Note: the PDK is modified. The flow below ran on ASAP7 with modified .lib files, in which the cells' delays, pin capacitances and power were randomly rescaled. The results are therefore not those of the original ASAP7. The other PDK files (.lef, .gds, wire RC) are unchanged.

### src/rtl/display_pkg.sv
// Shared types, constants and helpers for the
// seven-segment display scan controller.
package display_pkg;

  typedef enum logic [1:0] {
    ST_IDLE,
    ST_BLANK,
    ST_ON
  } state_t;

  localparam int NUM_DIGITS = 4;

  localparam logic [3:0] AN_OFF = 4'b0000;
  localparam logic [3:0] AN_D0  = 4'b0001;
  localparam logic [3:0] AN_D1  = 4'b0010;
  localparam logic [3:0] AN_D2  = 4'b0100;
  localparam logic [3:0] AN_D3  = 4'b1000;

  function automatic int cnt_width(input int div);
    return (div < 2) ? 1 : $clog2(div);
  endfunction

  function automatic logic [3:0] nibble(
    input logic [15:0] v,
    input logic [1:0]  s
  );
    return v[{s, 2'b00} +: 4];
  endfunction

  // Leading zeros are judged from the top nibble down.
  function automatic logic lz_blank(
    input logic [15:0] v,
    input logic [1:0]  s
  );
    logic b;
    b = 1'b0;
    unique case (s)
      2'd3:    b = (v[15:12] == 4'h0);
      2'd2:    b = (v[15:8] == 8'h00);
      2'd1:    b = (v[15:4] == 12'h000);
      default: b = 1'b0;
    endcase
    return b;
  endfunction

  function automatic logic [3:0] anode(input logic [1:0] s);
    logic [3:0] a;
    a = AN_OFF;
    unique case (s)
      2'd0:    a = AN_D0;
      2'd1:    a = AN_D1;
      2'd2:    a = AN_D2;
      default: a = AN_D3;
    endcase
    return a;
  endfunction

endpackage

### src/rtl/scan_prescaler.sv
// Slot counter and digit index for the display scan.
// Exposes next-cycle values so the top can register outputs.
import display_pkg::*;

module scan_prescaler #(
  parameter int SCAN_DIV  = 50000,
  parameter int BLANK_CYC = 500
) (
  input  logic       i_Clk,
  input  logic       i_Rst,
  input  logic       i_Enable,
  input  logic       active,
  output logic       slot_end,
  output logic       frame_start,
  output logic       in_blank,
  output logic [1:0] sel_nxt
);

  localparam int CW = cnt_width(SCAN_DIV);

  logic [CW-1:0] cnt;
  logic [CW-1:0] cnt_nxt;
  logic [1:0]    sel;

  // in_blank describes the slot position entered at the next edge.
  always_comb begin
    slot_end    = active && (cnt == CW'(SCAN_DIV - 1));
    frame_start = i_Enable &&
                  (!active ||
                   (slot_end && sel == 2'(NUM_DIGITS - 1)));
    cnt_nxt     = cnt + 1'b1;
    sel_nxt     = sel;
    if (!i_Enable || !active) begin
      cnt_nxt = '0;
      sel_nxt = '0;
    end else if (slot_end) begin
      cnt_nxt = '0;
      sel_nxt = sel + 1'b1;
    end
    in_blank = (cnt_nxt < CW'(BLANK_CYC));
  end

  always_ff @(posedge i_Clk or negedge i_Rst) begin
    if (!i_Rst) begin
      cnt <= '0;
      sel <= '0;
    end else begin
      cnt <= cnt_nxt;
      sel <= sel_nxt;
    end
  end

endmodule

### src/rtl/display_scan_controller.sv
// 4-digit multiplexed seven-segment scan scheduler with
// double-buffered value, dead time and leading-zero blanking.
import display_pkg::*;

module display_scan_controller #(
  parameter int SCAN_DIV  = 50000,
  parameter int BLANK_CYC = 500
) (
  input  logic        i_Clk,
  input  logic        i_Rst,
  input  logic        i_Enable,
  input  logic [15:0] i_Data,
  input  logic        i_Load,
  input  logic        i_Blank_Lz,
  output logic        o_Ready,
  output logic [3:0]  o_Anodo,
  output logic [1:0]  o_Sel,
  output logic [3:0]  o_Digit,
  output logic        o_Frame
);

  state_t      state;
  state_t      state_nxt;
  logic [15:0] act_q;
  logic [15:0] act_nxt;
  logic [15:0] stage_q;
  logic        pending;
  logic        slot_end;
  logic        frame_start;
  logic        in_blank;
  logic [1:0]  sel_nxt;
  logic        dark;

  scan_prescaler #(
    .SCAN_DIV  (SCAN_DIV),
    .BLANK_CYC (BLANK_CYC)
  ) u_pre (
    .i_Clk       (i_Clk),
    .i_Rst       (i_Rst),
    .i_Enable    (i_Enable),
    .active      (state != ST_IDLE),
    .slot_end    (slot_end),
    .frame_start (frame_start),
    .in_blank    (in_blank),
    .sel_nxt     (sel_nxt)
  );

  always_comb begin
    state_nxt = state;
    if (!i_Enable) begin
      state_nxt = ST_IDLE;
    end else begin
      unique case (state)
        ST_IDLE:  state_nxt = ST_BLANK;
        ST_BLANK: if (!in_blank) state_nxt = ST_ON;
        ST_ON:    if (slot_end) state_nxt = ST_BLANK;
        default:  state_nxt = ST_IDLE;
      endcase
    end
    act_nxt = (frame_start && pending) ? stage_q : act_q;
    dark    = i_Blank_Lz && lz_blank(act_nxt, sel_nxt);
  end

  // Outputs are built from next-cycle values so all stay aligned.
  always_ff @(posedge i_Clk or negedge i_Rst) begin
    if (!i_Rst) begin
      state   <= ST_IDLE;
      act_q   <= '0;
      stage_q <= '0;
      pending <= 1'b0;
      o_Ready <= 1'b1;
      o_Anodo <= AN_OFF;
      o_Sel   <= '0;
      o_Digit <= '0;
      o_Frame <= 1'b0;
    end else begin
      state   <= state_nxt;
      act_q   <= act_nxt;
      o_Frame <= frame_start;
      o_Sel   <= sel_nxt;
      o_Digit <= nibble(act_nxt, sel_nxt);
      o_Anodo <= (state_nxt == ST_ON && !dark) ?
                 anode(sel_nxt) : AN_OFF;
      if (frame_start && pending) begin
        pending <= 1'b0;
        o_Ready <= 1'b1;
      end
      if (i_Load && o_Ready) begin
        stage_q <= i_Data;
        pending <= 1'b1;
        o_Ready <= 1'b0;
      end
    end
  end

endmodule

### config.mk
export PLATFORM = asap7
export DESIGN_NAME = display_scan_controller
export DESIGN_NICKNAME = d
export VERILOG_FILES = /design/src/rtl/display_pkg.sv /design/src/rtl/scan_prescaler.sv /design/src/rtl/display_scan_controller.sv
export SDC_FILE = /design/constraint.sdc
export NUM_CORES = 1
export LEC_CHECK = 0
export BUFFER_PORTS_ARGS = -buffer_cell BUFx2_ASAP7_75t_R
export CAP_MARGIN = 10
export CORE_UTILIZATION = 30
export CORNER = WC
export CTS_BUF_LIST = BUFx2_ASAP7_75t_R
export CTS_CLUSTER_SIZE = 28
export DETAILED_ROUTE_END_ITERATION = 8
export SLEW_MARGIN = 20
export SYNTH_ARGS = -nofsm -noshare
export SYNTH_HDL_FRONTEND = slang
export SYNTH_SLANG_ARGS = --single-unit
export WC_NLDM_LIB_FILES = /design/modified/asap7sc7p5t_AO_RVT_SS_nldm_211120.lib /design/modified/asap7sc7p5t_INVBUF_RVT_SS_nldm_220122.lib /design/modified/asap7sc7p5t_OA_RVT_SS_nldm_211120.lib /design/modified/asap7sc7p5t_SIMPLE_RVT_SS_nldm_211120.lib /design/modified/asap7sc7p5t_SEQ_RVT_SS_nldm_220123.lib
### constraint.sdc
# times in ps, capacitances in fF
create_clock -name i_Clk -period 1220 [get_ports i_Clk]
set_input_delay 0 -clock i_Clk [delete_from_list [all_inputs] [get_ports i_Clk]]
set_output_delay 0 -clock i_Clk [all_outputs]
set_load 10 [all_outputs]
### asap7_excerpts/config.mk
# Some lines of asap7/config.mk
# A value set with ?= is a default, which the design's own settings replace.
export DONT_USE_CELLS          = *x1p*_ASAP7* *xp*_ASAP7*
export DONT_USE_CELLS          += SDF* ICG*
export IO_PLACER_H             ?= M4
export IO_PLACER_V             ?= M5
export MIN_ROUTING_LAYER       ?= M2
export MIN_CLK_ROUTING_LAYER   ?= M4
export MAX_ROUTING_LAYER       ?= M7
### asap7_excerpts/tech.lef
# Some lines of asap7/lef/asap7_tech_1x_201209.lef
LAYER M2
  TYPE ROUTING ;
  DIRECTION HORIZONTAL ;
  WIDTH 0.018 ;
  PITCH 0.045 0.036 ;
END M2
LAYER M3
  TYPE ROUTING ;
  DIRECTION VERTICAL ;
  PITCH 0.036 ;
  WIDTH 0.018 ;
END M3
LAYER M4
  TYPE ROUTING ;
  DIRECTION HORIZONTAL ;
  PITCH 0.048 ;
  WIDTH 0.024 ;
END M4
LAYER M5
  TYPE ROUTING ;
  DIRECTION VERTICAL ;
  PITCH 0.048 ;
  WIDTH 0.024 ;
END M5
LAYER M6
  TYPE ROUTING ;
  DIRECTION HORIZONTAL ;
  PITCH 0.064 ;
  WIDTH 0.032 ;
END M6
LAYER M7
  TYPE ROUTING ;
  DIRECTION VERTICAL ;
  PITCH 0.064 ;
  WIDTH 0.032 ;
  TYPE ROUTING ;
  DIRECTION VERTICAL ;
END M7
# Some lines of asap7/lef/asap7sc7p5t_28_R_1x_220121a.lef
SITE asap7sc7p5t
  CLASS CORE ;
  SIZE 0.054 BY 0.270 ;
END asap7sc7p5t
### asap7_excerpts/setRC.tcl
# Some lines of asap7/setRC.tcl
# Resistance in kohm and capacitance in fF, per um of wire. Final timing uses extracted values instead.
set_layer_rc -layer M2 -resistance 4.62311E-02 -capacitance 1.84542E-01
set_layer_rc -layer M3 -resistance 3.63251E-02 -capacitance 1.53955E-01
set_layer_rc -layer M4 -resistance 2.03083E-02 -capacitance 1.89434E-01
set_layer_rc -layer M5 -resistance 1.93005E-02 -capacitance 1.71593E-01
set_layer_rc -layer M6 -resistance 1.18619E-02 -capacitance 1.76146E-01
set_layer_rc -layer M7 -resistance 1.25311E-02 -capacitance 1.47030E-01
set_wire_rc -signal -resistance 3.23151E-02 -capacitance 1.73323E-01
set_wire_rc -clock -resistance 5.13971E-02 -capacitance 1.44549E-01
### asap7_excerpts/modified/cells.lib
/* modified .lib: these are not the original PDK's values */
/* Excerpt of the modified library that the flow read. Cells: for some kinds of gate, the type with
   the most instances after synthesis of run 1. It also covers part of the worst setup path after
   synthesis of run 1. Delay tables are given for some arcs of that path, cut to the rows and
   columns near its slews and loads. Where several tables fit an arc's edges, the slowest sets its
   delay; tables that set no delay on this path are left out. The other tables are samples, cut to
   their first index points. All files have the units and conditions of the first. Other cells,
   attributes and tables are omitted. */
/* /design/modified/asap7sc7p5t_AO_RVT_SS_nldm_211120.lib (modified) */
library (asap7sc7p5t_AO_RVT_SS_nldm_211120) {
  delay_model : table_lookup;
  capacitive_load_unit (1,ff);
  leakage_power_unit : "1pW";
  time_unit : "1ps";
  voltage_unit : "1V";
  nom_voltage : 0.63;
  lu_table_template (delay_template_7x7_x1) {
    variable_1 : input_net_transition;
    variable_2 : total_output_net_capacitance;
  }
  power_lut_template (power_template_7x7_x1) {
    variable_1 : input_transition_time;
    variable_2 : total_output_net_capacitance;
  }
  cell (AO21x1_ASAP7_75t_R) {
    area : 0.08748;
    leakage_power () {
      value : 1276.46;
    }
    pin (Y) {
      direction : output;
      function : "(A1 * A2) + (B)";
      max_capacitance : 46.08;
      timing () {
        related_pin : "A1";
        timing_sense : positive_unate;
        timing_type : combinational;
        cell_rise (delay_template_7x7_x1) {
          index_1 ("5, 10, 20");
          index_2 ("0.72, 1.44");
          values ( \
            "30.1724, 36.5929", \
            "31.7164, 38.1407", \
            "34.7027, 41.0851" \
          );
        }
      }
      internal_power () {
        related_pin : "B";
        when : "(!A1 * !A2)";
        rise_power (power_template_7x7_x1) {
          index_1 ("5, 10, 20");
          index_2 ("0.72, 1.44");
          values ( \
            "0.0685309, 0.0707791", \
            "0.0665458, 0.068881", \
            "0.062896, 0.0649621" \
          );
        }
      }
    }
    pin (A1) {
      direction : input;
      capacitance : 0.45791;
      rise_capacitance : 0.45791;
      fall_capacitance : 0.451283;
    }
    pin (A2) {
      direction : input;
      capacitance : 0.470144;
      rise_capacitance : 0.469932;
      fall_capacitance : 0.470144;
    }
    pin (B) {
      direction : input;
      capacitance : 0.470935;
      rise_capacitance : 0.467553;
      fall_capacitance : 0.470935;
    }
  }
}
/* /design/modified/asap7sc7p5t_INVBUF_RVT_SS_nldm_220122.lib (modified) */
library (asap7sc7p5t_INVBUF_RVT_SS_nldm_211120) {
  lu_table_template (delay_template_7x7_x1) {
    variable_1 : input_net_transition;
    variable_2 : total_output_net_capacitance;
  }
  cell (BUFx2_ASAP7_75t_R) {
    area : 0.0729;
    leakage_power () {
      value : 1225.84;
    }
    pin (Y) {
      direction : output;
      function : "A";
      max_capacitance : 92.16;
    }
    pin (A) {
      direction : input;
      capacitance : 0.43559;
      rise_capacitance : 0.43559;
      fall_capacitance : 0.435482;
    }
  }
  cell (BUFx6f_ASAP7_75t_R) {
    area : 0.1458;
    pin (Y) {
      direction : output;
      function : "A";
      max_capacitance : 184.32;
      timing () {
        related_pin : "A";
        timing_sense : positive_unate;
        timing_type : combinational;
        cell_fall (delay_template_7x7_x1) {
          index_1 ("20, 40, 80, 160");
          index_2 ("2.88, 5.76, 11.52");
          values ( \
            "43.5004, 48.6107, 57.1355", \
            "53.8901, 59.0353, 67.5154", \
            "69.1893, 74.7213, 83.7075", \
            "89.3715, 95.4836, 105.094" \
          );
        }
      }
    }
    pin (A) {
      direction : input;
      capacitance : 0.962546;
      rise_capacitance : 0.962546;
      fall_capacitance : 0.961497;
    }
  }
  cell (INVx1_ASAP7_75t_R) {
    area : 0.04374;
    leakage_power () {
      value : 438.438;
    }
    pin (Y) {
      direction : output;
      function : "!A";
      max_capacitance : 46.08;
      timing () {
        related_pin : "A";
        timing_sense : negative_unate;
        timing_type : combinational;
        cell_rise (delay_template_7x7_x1) {
          index_1 ("5, 10");
          index_2 ("0.72, 1.44");
          values ( \
            "8.74371, 12.8685", \
            "10.3008, 14.4541" \
          );
        }
      }
    }
    pin (A) {
      direction : input;
      capacitance : 0.480376;
      rise_capacitance : 0.480376;
      fall_capacitance : 0.479833;
    }
  }
}
/* /design/modified/asap7sc7p5t_OA_RVT_SS_nldm_211120.lib (modified) */
library (asap7sc7p5t_OA_RVT_SS_nldm_211120) {
  lu_table_template (delay_template_7x7_x1) {
    variable_1 : input_net_transition;
    variable_2 : total_output_net_capacitance;
  }
  cell (OA211x2_ASAP7_75t_R) {
    area : 0.11664;
    leakage_power () {
      value : 1593.75;
    }
    pin (Y) {
      direction : output;
      function : "(A1 * B * C) + (A2 * B * C)";
      max_capacitance : 92.16;
      timing () {
        related_pin : "A2";
        timing_sense : positive_unate;
        timing_type : combinational;
        cell_rise (delay_template_7x7_x1) {
          index_1 ("20, 40, 80");
          index_2 ("1.44, 2.88");
          values ( \
            "66.4656, 76.8251", \
            "76.517, 86.8488", \
            "93.34, 103.894" \
          );
        }
      }
      timing () {
        related_pin : "B";
        timing_sense : positive_unate;
        timing_type : combinational;
        when : "(A1 * A2 * C)";
        cell_fall (delay_template_7x7_x1) {
          index_1 ("40, 80");
          index_2 ("1.44, 2.88");
          values ( \
            "103.353, 113.303", \
            "127.676, 137.362" \
          );
        }
      }
    }
    pin (A1) {
      direction : input;
      capacitance : 0.389165;
      rise_capacitance : 0.387046;
      fall_capacitance : 0.389165;
    }
    pin (A2) {
      direction : input;
      capacitance : 0.414007;
      rise_capacitance : 0.414007;
      fall_capacitance : 0.41362;
    }
    pin (B) {
      direction : input;
      capacitance : 0.31385;
      rise_capacitance : 0.31385;
      fall_capacitance : 0.309544;
    }
    pin (C) {
      direction : input;
      capacitance : 0.322634;
      rise_capacitance : 0.322634;
      fall_capacitance : 0.316711;
    }
  }
}
/* /design/modified/asap7sc7p5t_SIMPLE_RVT_SS_nldm_211120.lib (modified) */
library (asap7sc7p5t_SIMPLE_RVT_SS_nldm_211120) {
  lu_table_template (delay_template_7x7_x1) {
    variable_1 : input_net_transition;
    variable_2 : total_output_net_capacitance;
  }
  power_lut_template (power_template_7x7_x1) {
    variable_1 : input_transition_time;
    variable_2 : total_output_net_capacitance;
  }
  cell (AND2x2_ASAP7_75t_R) {
    area : 0.08748;
    leakage_power () {
      value : 1693.85;
    }
    pin (Y) {
      direction : output;
      function : "(A * B)";
      max_capacitance : 92.16;
      timing () {
        related_pin : "A";
        timing_sense : positive_unate;
        timing_type : combinational;
        cell_rise (delay_template_7x7_x1) {
          index_1 ("5, 10");
          index_2 ("1.44, 2.88");
          values ( \
            "41.3641, 49.6581", \
            "43.4486, 51.7385" \
          );
        }
      }
      internal_power () {
        related_pin : "B";
        rise_power (power_template_7x7_x1) {
          index_1 ("5, 10");
          index_2 ("1.44, 2.88");
          values ( \
            "0.147179, 0.153592", \
            "0.145379, 0.151367" \
          );
        }
      }
    }
    pin (A) {
      direction : input;
      capacitance : 0.451971;
      rise_capacitance : 0.451971;
      fall_capacitance : 0.441526;
    }
    pin (B) {
      direction : input;
      capacitance : 0.495292;
      rise_capacitance : 0.494787;
      fall_capacitance : 0.495292;
    }
  }
  cell (NAND2x1_ASAP7_75t_R) {
    area : 0.08748;
    leakage_power () {
      value : 479.353;
    }
    pin (Y) {
      direction : output;
      function : "(!A) + (!B)";
      max_capacitance : 46.08;
      timing () {
        related_pin : "A";
        timing_sense : negative_unate;
        timing_type : combinational;
        cell_rise (delay_template_7x7_x1) {
          index_1 ("5, 10");
          index_2 ("0.72, 1.44, 2.88");
          values ( \
            "17.6626, 23.2631, 34.2282", \
            "19.6026, 25.2513, 36.2619" \
          );
        }
      }
    }
    pin (A) {
      direction : input;
      capacitance : 0.878654;
      rise_capacitance : 0.878654;
      fall_capacitance : 0.847799;
    }
    pin (B) {
      direction : input;
      capacitance : 0.878222;
      rise_capacitance : 0.878134;
      fall_capacitance : 0.878222;
    }
  }
  cell (NOR2x1_ASAP7_75t_R) {
    area : 0.08748;
    leakage_power () {
      value : 1109.07;
    }
    pin (Y) {
      direction : output;
      function : "(!A * !B)";
      max_capacitance : 46.08;
      timing () {
        related_pin : "B";
        timing_sense : negative_unate;
        timing_type : combinational;
        cell_rise (delay_template_7x7_x1) {
          index_1 ("20, 40, 80, 160");
          index_2 ("0.72, 1.44");
          values ( \
            "18.1652, 23.3718", \
            "22.5425, 29.5481", \
            "27.9579, 37.1719", \
            "33.9878, 46.557" \
          );
        }
      }
    }
    pin (A) {
      direction : input;
      capacitance : 0.883793;
      rise_capacitance : 0.858306;
      fall_capacitance : 0.883793;
    }
    pin (B) {
      direction : input;
      capacitance : 0.898315;
      rise_capacitance : 0.898315;
      fall_capacitance : 0.896695;
    }
  }
  cell (OR4x1_ASAP7_75t_R) {
    area : 0.10206;
    leakage_power () {
      value : 898.667;
    }
    pin (Y) {
      direction : output;
      function : "(A) + (B) + (C) + (D)";
      max_capacitance : 46.08;
      timing () {
        related_pin : "C";
        timing_sense : positive_unate;
        timing_type : combinational;
        cell_fall (delay_template_7x7_x1) {
          index_1 ("20, 40, 80");
          index_2 ("0.72, 1.44, 2.88, 5.76");
          values ( \
            "85.1159, 94.261, 108.904, 133.149", \
            "90.1288, 99.2667, 113.927, 138.15", \
            "99.4179, 108.706, 123.45, 147.855" \
          );
        }
      }
    }
    pin (A) {
      direction : input;
      capacitance : 0.404411;
      rise_capacitance : 0.404411;
      fall_capacitance : 0.402354;
    }
    pin (B) {
      direction : input;
      capacitance : 0.372212;
      rise_capacitance : 0.367541;
      fall_capacitance : 0.372212;
    }
    pin (C) {
      direction : input;
      capacitance : 0.369273;
      rise_capacitance : 0.363501;
      fall_capacitance : 0.369273;
    }
    pin (D) {
      direction : input;
      capacitance : 0.383211;
      rise_capacitance : 0.376162;
      fall_capacitance : 0.383211;
    }
  }
  cell (TIEHIx1_ASAP7_75t_R) {
    area : 0.04374;
    leakage_power () {
      value : 0.620686;
    }
    pin (H) {
      direction : output;
      function : "1";
    }
  }
  cell (XNOR2x2_ASAP7_75t_R) {
    area : 0.16038;
    leakage_power () {
      value : 1639.98;
    }
    pin (Y) {
      direction : output;
      function : "(A * B) + (!A * !B)";
      max_capacitance : 92.16;
      timing () {
        related_pin : "A";
        timing_sense : positive_unate;
        timing_type : combinational;
        when : "B";
        cell_rise (delay_template_7x7_x1) {
          index_1 ("5, 10, 20");
          index_2 ("1.44, 2.88");
          values ( \
            "40.6046, 48.0982", \
            "42.2898, 49.786", \
            "45.611, 53.0935" \
          );
        }
      }
    }
    pin (A) {
      direction : input;
      capacitance : 0.875125;
      rise_capacitance : 0.874336;
      fall_capacitance : 0.875125;
    }
    pin (B) {
      direction : input;
      capacitance : 0.833027;
      rise_capacitance : 0.833027;
      fall_capacitance : 0.750439;
    }
  }
}
/* /design/modified/asap7sc7p5t_SEQ_RVT_SS_nldm_220123.lib (modified) */
library (asap7sc7p5t_SEQ_RVT_SS_nldm_220123) {
  lu_table_template (delay_template_7x7) {
    variable_1 : input_net_transition;
    variable_2 : total_output_net_capacitance;
  }
  power_lut_template (passive_power_template_7x1) {
    variable_1 : input_transition_time;
  }
  cell (DFFASRHQNx1_ASAP7_75t_R) {
    area : 0.37908;
    leakage_power () {
      value : 2002.19;
    }
    pin (QN) {
      direction : output;
      function : "IQN";
      max_capacitance : 46.08;
      timing () {
        related_pin : "CLK";
        timing_sense : non_unate;
        timing_type : rising_edge;
        cell_fall (delay_template_7x7) {
          index_1 ("5, 10, 20");
          index_2 ("0.72, 1.44");
          values ( \
            "114.894, 128.269", \
            "117.514, 130.919", \
            "122.807, 136.178" \
          );
        }
      }
    }
    pin (CLK) {
      direction : input;
      capacitance : 0.381904;
      rise_capacitance : 0.381904;
      fall_capacitance : 0.381388;
      internal_power () {
        when : "(!D * !RESETN * !SETN * !QN)";
        rise_power (passive_power_template_7x1) {
          index_1 ("5, 10, 20");
          values ( \
            "0.271703, 0.269691, 0.266504" \
          );
        }
      }
    }
    pin (D) {
      direction : input;
      capacitance : 0.464474;
      rise_capacitance : 0.464474;
      fall_capacitance : 0.45909;
    }
    pin (RESETN) {
      direction : input;
      capacitance : 0.619542;
      rise_capacitance : 0.619542;
      fall_capacitance : 0.616938;
    }
    pin (SETN) {
      direction : input;
      capacitance : 0.903241;
      rise_capacitance : 0.903241;
      fall_capacitance : 0.902792;
    }
    ff (IQN,IQNN) {
      clear : "!SETN";
      clocked_on : "CLK";
      next_state : "!D";
      preset : "!RESETN";
    }
  }
}
# results with the modified .lib
### Use of the excerpt's cells after synthesis of run 1

Instances and area:

| cell type | count | total area (um^2) |
|---|---|---|
| DFFASRHQNx1 | 63 | 23.882 |
| INVx1 | 29 | 1.268 |
| AND2x2 | 26 | 2.274 |
| AO21x1 | 22 | 1.925 |
| NAND2x1 | 22 | 1.925 |
| NOR2x1 | 17 | 1.487 |
| OA211x2 | 11 | 1.283 |
| BUFx2 | 11 | 0.802 |
| OR4x1 | 7 | 0.714 |
| BUFx6f | 4 | 0.583 |
| XNOR2x2 | 2 | 0.321 |
| TIEHIx1 | 1 | 0.044 |
| other types (27) | 92 | 10.979 |
| all cells | 307 | 47.487 |

### Slew, load and delay along the worst setup path after synthesis of run 1

Ideal clock, no wire load.

| start of the path | value |
|---|---|
| path kind | flip-flop to flip-flop |
| launch clock arrival | 0.0 ps |

Arc by arc:

| cell type | pins | edge in and out | input slew (ps) | load (fF) | cell delay (ps) |
|---|---|---|---|---|---|
| DFFASRHQNx1 | CLK -> QN | rise -> fall | 0.0 | 0.96 | 116.8 |
| BUFx6f | A -> Y | fall -> fall | 54.8 | 4.34 | 62.2 |
| OR5x2 | E -> Y | fall -> fall | 24.5 | 2.83 | 142.6 |
| OR3x1 | B -> Y | fall -> fall | 60.3 | 0.96 | 80.7 |
| BUFx6f | A -> Y | fall -> fall | 32.2 | 4.13 | 52.1 |
| OR4x1 | C -> Y | fall -> fall | 22.3 | 1.57 | 96.1 |
| OA211x2 | B -> Y | fall -> fall | 47.2 | 0.34 | 100.2 |
| OR5x1 | E -> Y | fall -> fall | 30.2 | 1.68 | 122.2 |
| NOR2x1 | B -> Y | fall -> rise | 53.2 | 0.41 | 21.0 |
| OA211x2 | A2 -> Y | rise -> rise | 27.5 | 0.96 | 66.8 |
| BUFx6f | A -> Y | rise -> rise | 33.9 | 0.46 | 41.6 |

| end of the path | value |
|---|---|
| data arrival time | 902.3 ps |
| required time | 1,171.5 ps |
| setup slack | 269.2 ps |

# results with the modified .lib
==> results.md, run 1 <==
* Crit path time final at 948 ps
* WL M3 at 442 um
* Status: complete, no violations
* Max stage delay cell, worst path: DFFASRHQNx1
* Row cnt at 46
* Slew @ Worst Pin at 213 ps
* FF/Latch Area at 23.9 um2
* Nets@finish at 494
* Post-CTS setup buffer count at 0
* WP data required at 1362 ps
* WL M4 at 64 um
* Pins Over Slew Limit at 0
* Drt first pass iters at 3
* CTS buffer count at 9
* Proportion of layout cells with a drive suffix above 1 at 40.2%
* Crit path buf inv count at 0
* # Max-Cap Violations at 0
* Multi-input gate area at 20.6 um2
* Final period util at 77.7%
* Worst skew pair latency at 152 ps
* Worst Skew at 18.3 ps
* First-pass GRT wire length at 1510 um
* Die ar. at 213 um2
* Largest net degree at the start of global routing at 33
* Drt wl/cell at 1.62 um
* Layout Cells excl Fill at 570
* Worst vdd ir at 0.717 mV
* CP arrival at 1090 ps
* Vias in the first global route at 3,257
* Post-Place Worst Slack at 280 ps
* Syn Inst Count at 307
* N_diodes at 0
* Area Overhead vs Synth at 27.7%
* Post-DRT Antenna Nets at 0
* # fillers at 759
* RSZ-0062 raised after global routing: false
* Post-synth ARST share at 100%
* Final Power at 0.177 mW
* Endpoints failing setup at 0
* Final hold viol count at 0
* Post-DP HPWL at 667 um
* Placed cells at 478
* CTS H-tree lvls at 3
* Netlist Area Pre-Place at 47.5 um2
* Peak Freq at 1050 MHz
* Hold-fix buffers, CTS at 73
* Leak at 366 nW
* GRT Util Overall at 5.57%
* Drt first-iter violations at 83
* Clock-pin slew on the worst setup and hold paths at 83 ps
* Seq/Total Area, Yosys at 50.3%
* Total number of vias at 3,417
* Die Span X at 14.6 um
* Syn Area/Cell at 0.155 um2
* CTS Buffer Depth at 2
* I/O pins at 33
* Starting Density at 30.5%
* Post-Route WL at 923 um
* Final worst slack at 272 ps
* CTS tree: done
* Kind of end point of the critical path: flop
* Crit-path cells: OR5x2, OR3x1, OR4x1, OA211x2, OR5x1, AOI21x1, AO21x2, NOR3x1
* Setup CP Type: flop to flop
* Wire length on M2 at 374 um
* Most used DFF post-synth: DFFASRHQNx1
* Post-route DRC at 0
* Die height at 14.6 um
* Yosys warns at 1
* CTS root buf: BUFx2
* Pwr dens at 2920 mW/mm2
* Gr ovfl total at 0
* Distinct cells, synth at 39
* CP delay by family, top: simple AND/OR/NAND/NOR gates
* Tightest Hold Check Type: primary input to asynchronous set/reset pin
* # port buffers at 32
* Crit start category: flop
* Drt via density at 5.99
* CP max stage delay at 200 ps
* Gpl congestion at 0.531
* Seq cells post-synth at 63
* Worst Path Max Fanout at 7
* CORE AREA at 156 um2
* Max_slew headroom at 33.3%
* Clk sink count at 63
* Setup Total Neg Slack at 0 ps
metal layers:
metal	GRT usage [%]	part of all wire (%)	vias to the layer above
M4	1.48	6.9	34
M1	-	-	1329
M7	0	0	-
M6	0	0	0
M2	12.7	41	1903
M5	2.47	4.6	0
M3	10.6	48	151
cells in the final DEF (no fill, tap or decap), drive strengths merged, types with 6 or more instances in the layout:
master	netlist	routed
OA211	11	11
OR5	6	6
AND3	15	15
TIEHI	1	63
AO21	23	23
OR3	7	7
BUF	17	119
NAND2	22	22
AND2	29	29
OA21	8	8
DFFASRHQN	63	63
OAI21	6	6
AOI21	13	13
NOR2	17	17
INV	30	37
OR4	7	7
cell families after synthesis:
family / after synthesis / synth area share, %
flops: 63 / 50.3
compound gates: 75 / 18.3
simple gates: 117 / 23.8
other cells: 1 / 0.0921
buf+inv: 47 / 6.14
xor+xnor: 4 / 1.35
sequential cells by signal (all words and copies together), names as in the netlist:
| signal | flops |
|---|---|
| state | 2 |
| u_pre.cnt | 16 |
| u_pre.sel | 2 |
| o_Frame | 1 |
| act_q | 16 |
| o_Digit | 4 |
| o_Anodo | 4 |
| stage_q | 16 |
| pending | 1 |
| o_Ready | 1 |
Yosys cell counts, types with 6 or more instances:
cell         number  area share, %
DFFASRHQNx1      63             50
INVx1            29            2.7
AND2x2           26            4.8
AO21x1           22            4.1
NAND2x1          22            4.1
NOR2x1           17            3.1
AND3x1           15            2.8
AOI21x1          13            3.2
BUFx2            11            1.7
OA211x2          11            2.7
OA21x2            8            1.7
OR3x1             7            1.3
OR4x1             7            1.5
OAI21x1           6            1.5
worst reg2reg max path: stages (launching register included):
cell	delay [ps]
DFFASRHQNx1	200
OR5x2	163
OR3x1	115
OR4x1	114
OA211x2	103
OR5x1	125
AOI21x1	40
AO21x2	55
NOR3x1	30
stage by stage:
step           util [%]  hold WS (ps)  area, um2
2_1_floorplan         -         -61.3       50.2
3_3_place_gp       34.6          39.2       53.8
3_5_place_dp       34.6          38.4       53.8
4_1_cts            38.8          4.90       60.4
5_1_grt            39.0          9.28       60.6
6_report           39.0          12.6       60.6
report_power, final:
| part | total [mW] | switching [mW] | internal, mW |
|---|---|---|---|
| Sequential | 0.0880 | 0.00909 | 0.0789 |
| Clock | 0.0248 | 0.0164 | 0.00842 |
| Combinational | 0.0645 | 0.0311 | 0.0331 |
| Total | 0.177 | 0.0565 | 0.120 |
final timing paths:
kind	startpoint	to	slack (ps)	cells past startpoint
worst max-delay path	u_pre.cnt[0]	o_Anodo[3]	272	8
worst min-delay path	i_Rst	stage_q[0]	13	5
worst max register to register	u_pre.cnt[0]	o_Anodo[3]	272	8
worst min register to register	stage_q[3]	act_q[3]	118	1
max in group asynchronous	i_Rst	o_Ready	1077	5
min in group i_Clk	i_Load	o_Ready	15	5
final cells by class:
type / count / share of cell area, %
clock inverter: 7 / 0.866
inverter: 30 / 2.19
tie: 63 / 4.55
timing repair buffer: 110 / 13.4
sequential: 63 / 39.4
clock buffer: 9 / 1.08
tap: 92 / 4.43
multi-input combinational: 196 / 34.1
Note: power is estimated with default switching activity, not from simulation.
==> run 2, diff against run 1 <==
--- a/config.mk
+++ b/config.mk
@@ -5,6 +5,7 @@
 export SDC_FILE = /design/constraint.sdc
 export NUM_CORES = 1
 export LEC_CHECK = 0
+export ABC_AREA = 1
 export BUFFER_PORTS_ARGS = -buffer_cell BUFx2_ASAP7_75t_R
 export CAP_MARGIN = 10
 export CORE_UTILIZATION = 30
==> constraint.sdc (replaced) <==
# times in ps, capacitances in fF
create_clock -name i_Clk -period 890 [get_ports i_Clk]
set_input_delay 0 -clock i_Clk [delete_from_list [all_inputs] [get_ports i_Clk]]
set_output_delay 0 -clock i_Clk [all_outputs]
set_load 10 [all_outputs]
# results with the modified .lib
==> run 2 against run 1 <==
Net effect: utilization shrank 0.60 points; final area rose by 12%; via count grew 4.9%; fmax rose by 19%; synthesized cell count rose by 28%; worst hold slack got worse by 2.6 ps; register-to-register slack lost 180 ps; total power is 39% higher; sequential share of layout area fell by 4.1 points.
==> results.md, run 2 <==
* Status: complete, no violations
* Most common cell after layout, fill and taps aside: BUFx2
* Synth top area cells: DFFASRHQNx1, NOR2x1, INVx1, AOI21x1, NAND2x1
* Distinct cells, synth at 27
* Most frequent cells in the layout: BUFx2, INVx1, DFFASRHQNx1, TIEHIx1, NOR2x1
* Worst skew pair latency at 152 ps
* Netlist Area Pre-Place at 53.9 um2
* Multi-input gate area at 24.3 um2
* Crit path time final at 798 ps
* First-pass GRT wire length at 1610 um
* Clock-pin slew on the worst setup and hold paths at 83 ps
* N_diodes at 0
* # Max-Cap Violations at 0
* RSZ-0062 raised after global routing: false
* Total number of vias at 3,586
* Nets@finish at 587
* I/O pins at 33
* CTS Buffer Depth at 2
* FF/Latch Area at 23.9 um2
* Final period util at 89.6%
* Endpoints failing setup at 0
* Post-DP HPWL at 688 um
* Seq cells post-synth at 63
* Peak Freq at 1250 MHz
* Drt first pass iters at 4
* Post-route DRC at 0
* Die height at 15.4 um
* Syn Inst Count at 392
* WL M3 at 518 um
* Worst vdd ir at 1.11 mV
* WP data required at 992 ps
* Largest area contributor in the netlist: DFFASRHQNx1
* Vias in the first global route at 3,492
* # fillers at 855
* GRT Util Overall at 5.18%
* Wire length on M2 at 370 um
* Kind of end point of the critical path: flop
* Die ar. at 237 um2
* Setup Total Neg Slack at 0 ps
* Largest net degree at the start of global routing at 41
* Starting Density at 30.5%
* Pwr dens at 3630 mW/mm2
* CTS H-tree lvls at 3
* CORE AREA at 176 um2
* Max_slew headroom at 40.9%
* Setup CP Type: flop to flop
* Gr ovfl total at 0
* Most used DFF post-synth: DFFASRHQNx1
* Seq/Total Area, Yosys at 44.3%
* Top Registers: act_q (16), stage_q (16), u_pre.cnt (16)
* Post-DRT Antenna Nets at 0
* CTS root buf: BUFx2
* Row cnt at 49
* WL M4 at 63 um
* Pins Over Slew Limit at 0
* Gpl congestion at 0.570
* R2R depth at 14
* Post-synth ARST share at 100%
* Final hold viol count at 0
* Crit start category: flop
* Worst Path Max Fanout at 14
* CTS buffer count at 9
* Drt wl/cell at 1.44 um
* Most instantiated cells after synthesis: INVx1, DFFASRHQNx1, NOR2x1, NAND2x1, AOI21x1
* Clk sink count at 63
* Leak at 393 nW
* Area Overhead vs Synth at 25.7%
* Slew @ Worst Pin at 189 ps
* Drt first-iter violations at 42
* Drt via density at 5.36
* Yosys top cell area share at 44.3%
* CTS tree: done
* Proportion of layout cells with a drive suffix above 1 at 30.6%
* Final Util at 38.4%
* Worst Skew at 15.4 ps
* Tightest Hold Check Type: primary input to asynchronous set/reset pin
* CP arrival at 900 ps
* Top-count cell post-synth: INVx1
* Yosys warns at 1
* Die Span X at 15.4 um
* Syn Area/Cell at 0.137 um2
* # port buffers at 32
* Post-Route WL at 964 um
[run 2: what timing repair did]
item,4_1_cts,5_1_grt
setup buffers,0,0
hold buffers,77,1
hold endpoints to repair,78,1
[run 2: critical path, stage by stage (launching register included)]
cell and delay [ps]:
DFFASRHQNx1 194, NAND2x1 52, NOR2x1 39, NAND2x2 33
NOR2x2 34, AOI21x1 39, NOR2x2 56, BUFx6f 86
AOI21x1 28, INVx1 18, NAND2x1 31, NOR2x1 32
AOI21x1 35, NOR2x2 37, AOI211x1 31
[run 2: per-layer routing]
metal	global-route usage [%]	vias to the layer above	share of wire [%]
M5	0.864	0	1.1
M7	0	-	0
M6	0	0	0
M1	-	1467	-
M3	11.2	116	54
M2	10.7	1983	38
M4	2.20	20	6.5
[run 2: cell families after synthesis]
logic type / count (synthesis) / share of synthesized area (%)
compound gates: 69 / 14.2
buf+inv: 103 / 10.4
simple gates: 154 / 30.4
flops: 63 / 44.3
xor+xnor: 2 / 0.595
other cells: 1 / 0.0812
[run 2: area by class of cell]
cell class	count	area share [%]
Multi-Input combinational cell	225	35.9
Sequential cell	63	35.3
Timing Repair Buffer	114	12.6
Inverter	90	5.90
Tap cell	98	4.22
Tie cell	63	4.07
Clock inverter	7	1.03
Clock buffer	9	0.969
[run 2: final timing paths]
path,from,to,slack [ps]
setup / recovery,u_pre.cnt[10],o_Anodo[2],92
hold / removal,i_Rst,pending,10
setup reg to reg,u_pre.cnt[10],o_Anodo[2],92
hold reg to reg,o_Ready,o_Ready,116
max in group asynchronous,i_Rst,o_Ready,737
min in group i_Clk,i_Blank_Lz,o_Anodo[0],19
[run 2: power by group]
group / internal, mW / switching, mW / total [mW]
Combinational: 0.0427 / 0.0541 / 0.0971
Sequential: 0.101 / 0.00963 / 0.111
Clock: 0.0134 / 0.0243 / 0.0377
[run 2: through the flow]
step / std cells / setup WS (ps) / total power, mW / instance area, um2 / hold slack, ps
after floorplan: 454 / 188 / 0.188 / 56.6 / -61.3
after global placement: 575 / 125 / 0.197 / 60.6 / 49.7
after detailed placement: 575 / 109 / 0.198 / 60.6 / 50.0
after CTS: 668 / 90.7 / 0.247 / 67.6 / 3.21
after global routing: 669 / 54.5 / 0.256 / 67.7 / 2.58
final: 669 / 92.2 / 0.246 / 67.7 / 10.0
==> run 3, diff against run 2 <==
--- a/config.mk
+++ b/config.mk
@@ -5,7 +5,6 @@
 export SDC_FILE = /design/constraint.sdc
 export NUM_CORES = 1
 export LEC_CHECK = 0
-export ABC_AREA = 1
 export BUFFER_PORTS_ARGS = -buffer_cell BUFx2_ASAP7_75t_R
 export CAP_MARGIN = 10
 export CORE_UTILIZATION = 30
@@ -13,7 +12,6 @@
 export CTS_BUF_LIST = BUFx2_ASAP7_75t_R
 export CTS_CLUSTER_SIZE = 28
 export DETAILED_ROUTE_END_ITERATION = 8
-export SLEW_MARGIN = 20
 export SYNTH_ARGS = -nofsm -noshare
 export SYNTH_HDL_FRONTEND = slang
 export SYNTH_SLANG_ARGS = --single-unit
# results with the modified .lib
==> run 3 against run 2 <==
Net effect: non-clock buffer count is 7 higher; first-iteration DRC count is 2.4% higher; worst hold slack better by 0.76 ps; die area is 10% lower.
==> results.md, run 3 (synthesis gave the netlist of run 1 again) <==
* Drt first-iter violations at 43
* Top Registers: act_q (16), stage_q (16), u_pre.cnt (16)
* Most frequent cells in the layout: BUFx2, DFFASRHQNx1, TIEHIx1, INVx1, AND2x2
* Worst vdd ir at 1.11 mV
* Die height at 14.6 um
* CTS Buffer Depth at 2
* Final period util at 95.1%
* Die ar. at 213 um2
* Clock-pin slew on the worst setup and hold paths at 79 ps
* Drt via density at 6.06
* Pins Over Slew Limit at 0
* CP arrival at 998 ps
* Leak at 382 nW
* Pwr dens at 3970 mW/mm2
* Net load switching power at 0.0783 mW
* Total number of vias at 3,520
* WP data required at 1042 ps
* Post-route DRC at 0
* Post-DRT Antenna Nets at 0
* Drt wl/cell at 1.63 um
* Tightest Hold Check Type: primary input to asynchronous set/reset pin
* Crit path time final at 847 ps
* Drt first pass iters at 4
* Nets@finish at 505
* Endpoints failing setup at 0
* WHS at 10.8 ps
* GRT Util Overall at 5.77%
* Post-Route WL at 946 um
* Setup CP Type: flop to flop
* Largest net degree at the start of global routing at 33
* Die Span X at 14.6 um
* Peak Freq at 1180 MHz
* Max_slew headroom at 34.7%
* Final hold viol count at 0
* Internal Power at 0.166 mW
* First-pass GRT wire length at 1560 um
* R2R Setup Slk at 43 ps
* CTS tree: done
* Power share of the combinational group at 36.3%
* CTS buffer count at 9
* Post-DP HPWL at 688 um
* Kind of end point of the critical path: flop
* Row cnt at 46
* Status: complete, no violations
* Clk network pwr share at 14.6%
* Most common cell after layout, fill and taps aside: BUFx2
* CORE AREA at 156 um2
* Worst Skew at 14.3 ps
* Final Power at 0.245 mW
* Gpl congestion at 0.533
* CTS H-tree lvls at 3
* Starting Density at 30.5%
* # port buffers at 32
* Vias in the first global route at 3,293
* Clk sink count at 63
* Worst skew pair latency at 153 ps
* CTS root buf: BUFx2
* Post-CTS setup buffer count at 0
* I/O pins at 33
* RSZ-0062 raised after global routing: false
* N_diodes at 0
* Worst Path Max Fanout at 13
* Reg power frac at 49.2%
* # Max-Cap Violations at 0
* Switching share of power at 31.9%
* Slew @ Worst Pin at 209 ps
* Area Overhead vs Synth at 29.9%
* Crit start category: flop
* Gr ovfl total at 0
* Proportion of layout cells with a drive suffix above 1 at 41.5%
[run 3: layout make-up]
cell class	count	area (um2)
clock buffer	9	0.656
tap	92	2.68
tie	63	2.76
inverter	30	1.33
sequential	63	23.9
timing repair buffer	121	9.11
multi-input combinational	196	20.6
fill	755	93.9
clock inverter	7	0.612
[run 3: layer usage]
| metal | routed length, um | track usage, % |
|---|---|---|
| M2 | 380 | 13.1 |
| M3 | 466 | 11.2 |
| M4 | 66 | 1.59 |
| M5 | 33 | 2.46 |
| M6 | 0 | 0 |
| M7 | 0 | 0 |
[run 3: worst paths after layout]
kind                              start         end  depth (start not counted)
max                        u_pre.cnt[5]  o_Digit[2]                          8
min                               i_Rst   act_q[15]                          5
max reg2reg                u_pre.cnt[5]  o_Digit[2]                          8
min reg2reg                  stage_q[0]    act_q[0]                          1
max in group asynchronous         i_Rst     o_Ready                          6
min in group i_Clk               i_Load     o_Ready                          5
[run 3: per-stage QoR]
stage | instance area [um2] | std cells | utilization [%] | setup WS, ps | setup TNS, ps
floorplan | 50.2 | 369 | - | -32.8 | -32.8
global placement | 54.8 | 489 | 35.2 | 68.6 | 0
detailed placement | 54.8 | 489 | 35.2 | 60.7 | 0
CTS | 61.5 | 578 | 39.5 | 45.1 | 0
global route | 61.7 | 581 | 39.6 | 20.9 | 0
finish | 61.7 | 581 | 39.6 | 43.4 | 0
[run 3: what timing repair did]
action                                  CTS  global route
hold buffers                             73             3
endpoints found under the setup margin    0             0
hold endpoints to repair                 71             3
[run 3: power by group through the flow]
| stage | sequential (mW) | clock, mW | combinational (mW) |
|---|---|---|---|
| 2_1_floorplan | 0.121 | 0 | 0.0663 |
| 3_3_place_gp | 0.123 | 0 | 0.0748 |
| 3_5_place_dp | 0.123 | 0 | 0.0759 |
| 4_1_cts | 0.121 | 0.0365 | 0.0883 |
| 5_1_grt | 0.122 | 0.0393 | 0.0931 |
| 6_report | 0.121 | 0.0357 | 0.0889 |
[run 3: critical path, stage by stage, from the launching register on]
cell,delay (ps)
DFFASRHQNx1,200
AND2x2,82
AND5x1,73
NAND3x1,98
OA21x2,155
AND2x2,80
AOI21x1,26
AO32x1,68
AO221x1,63
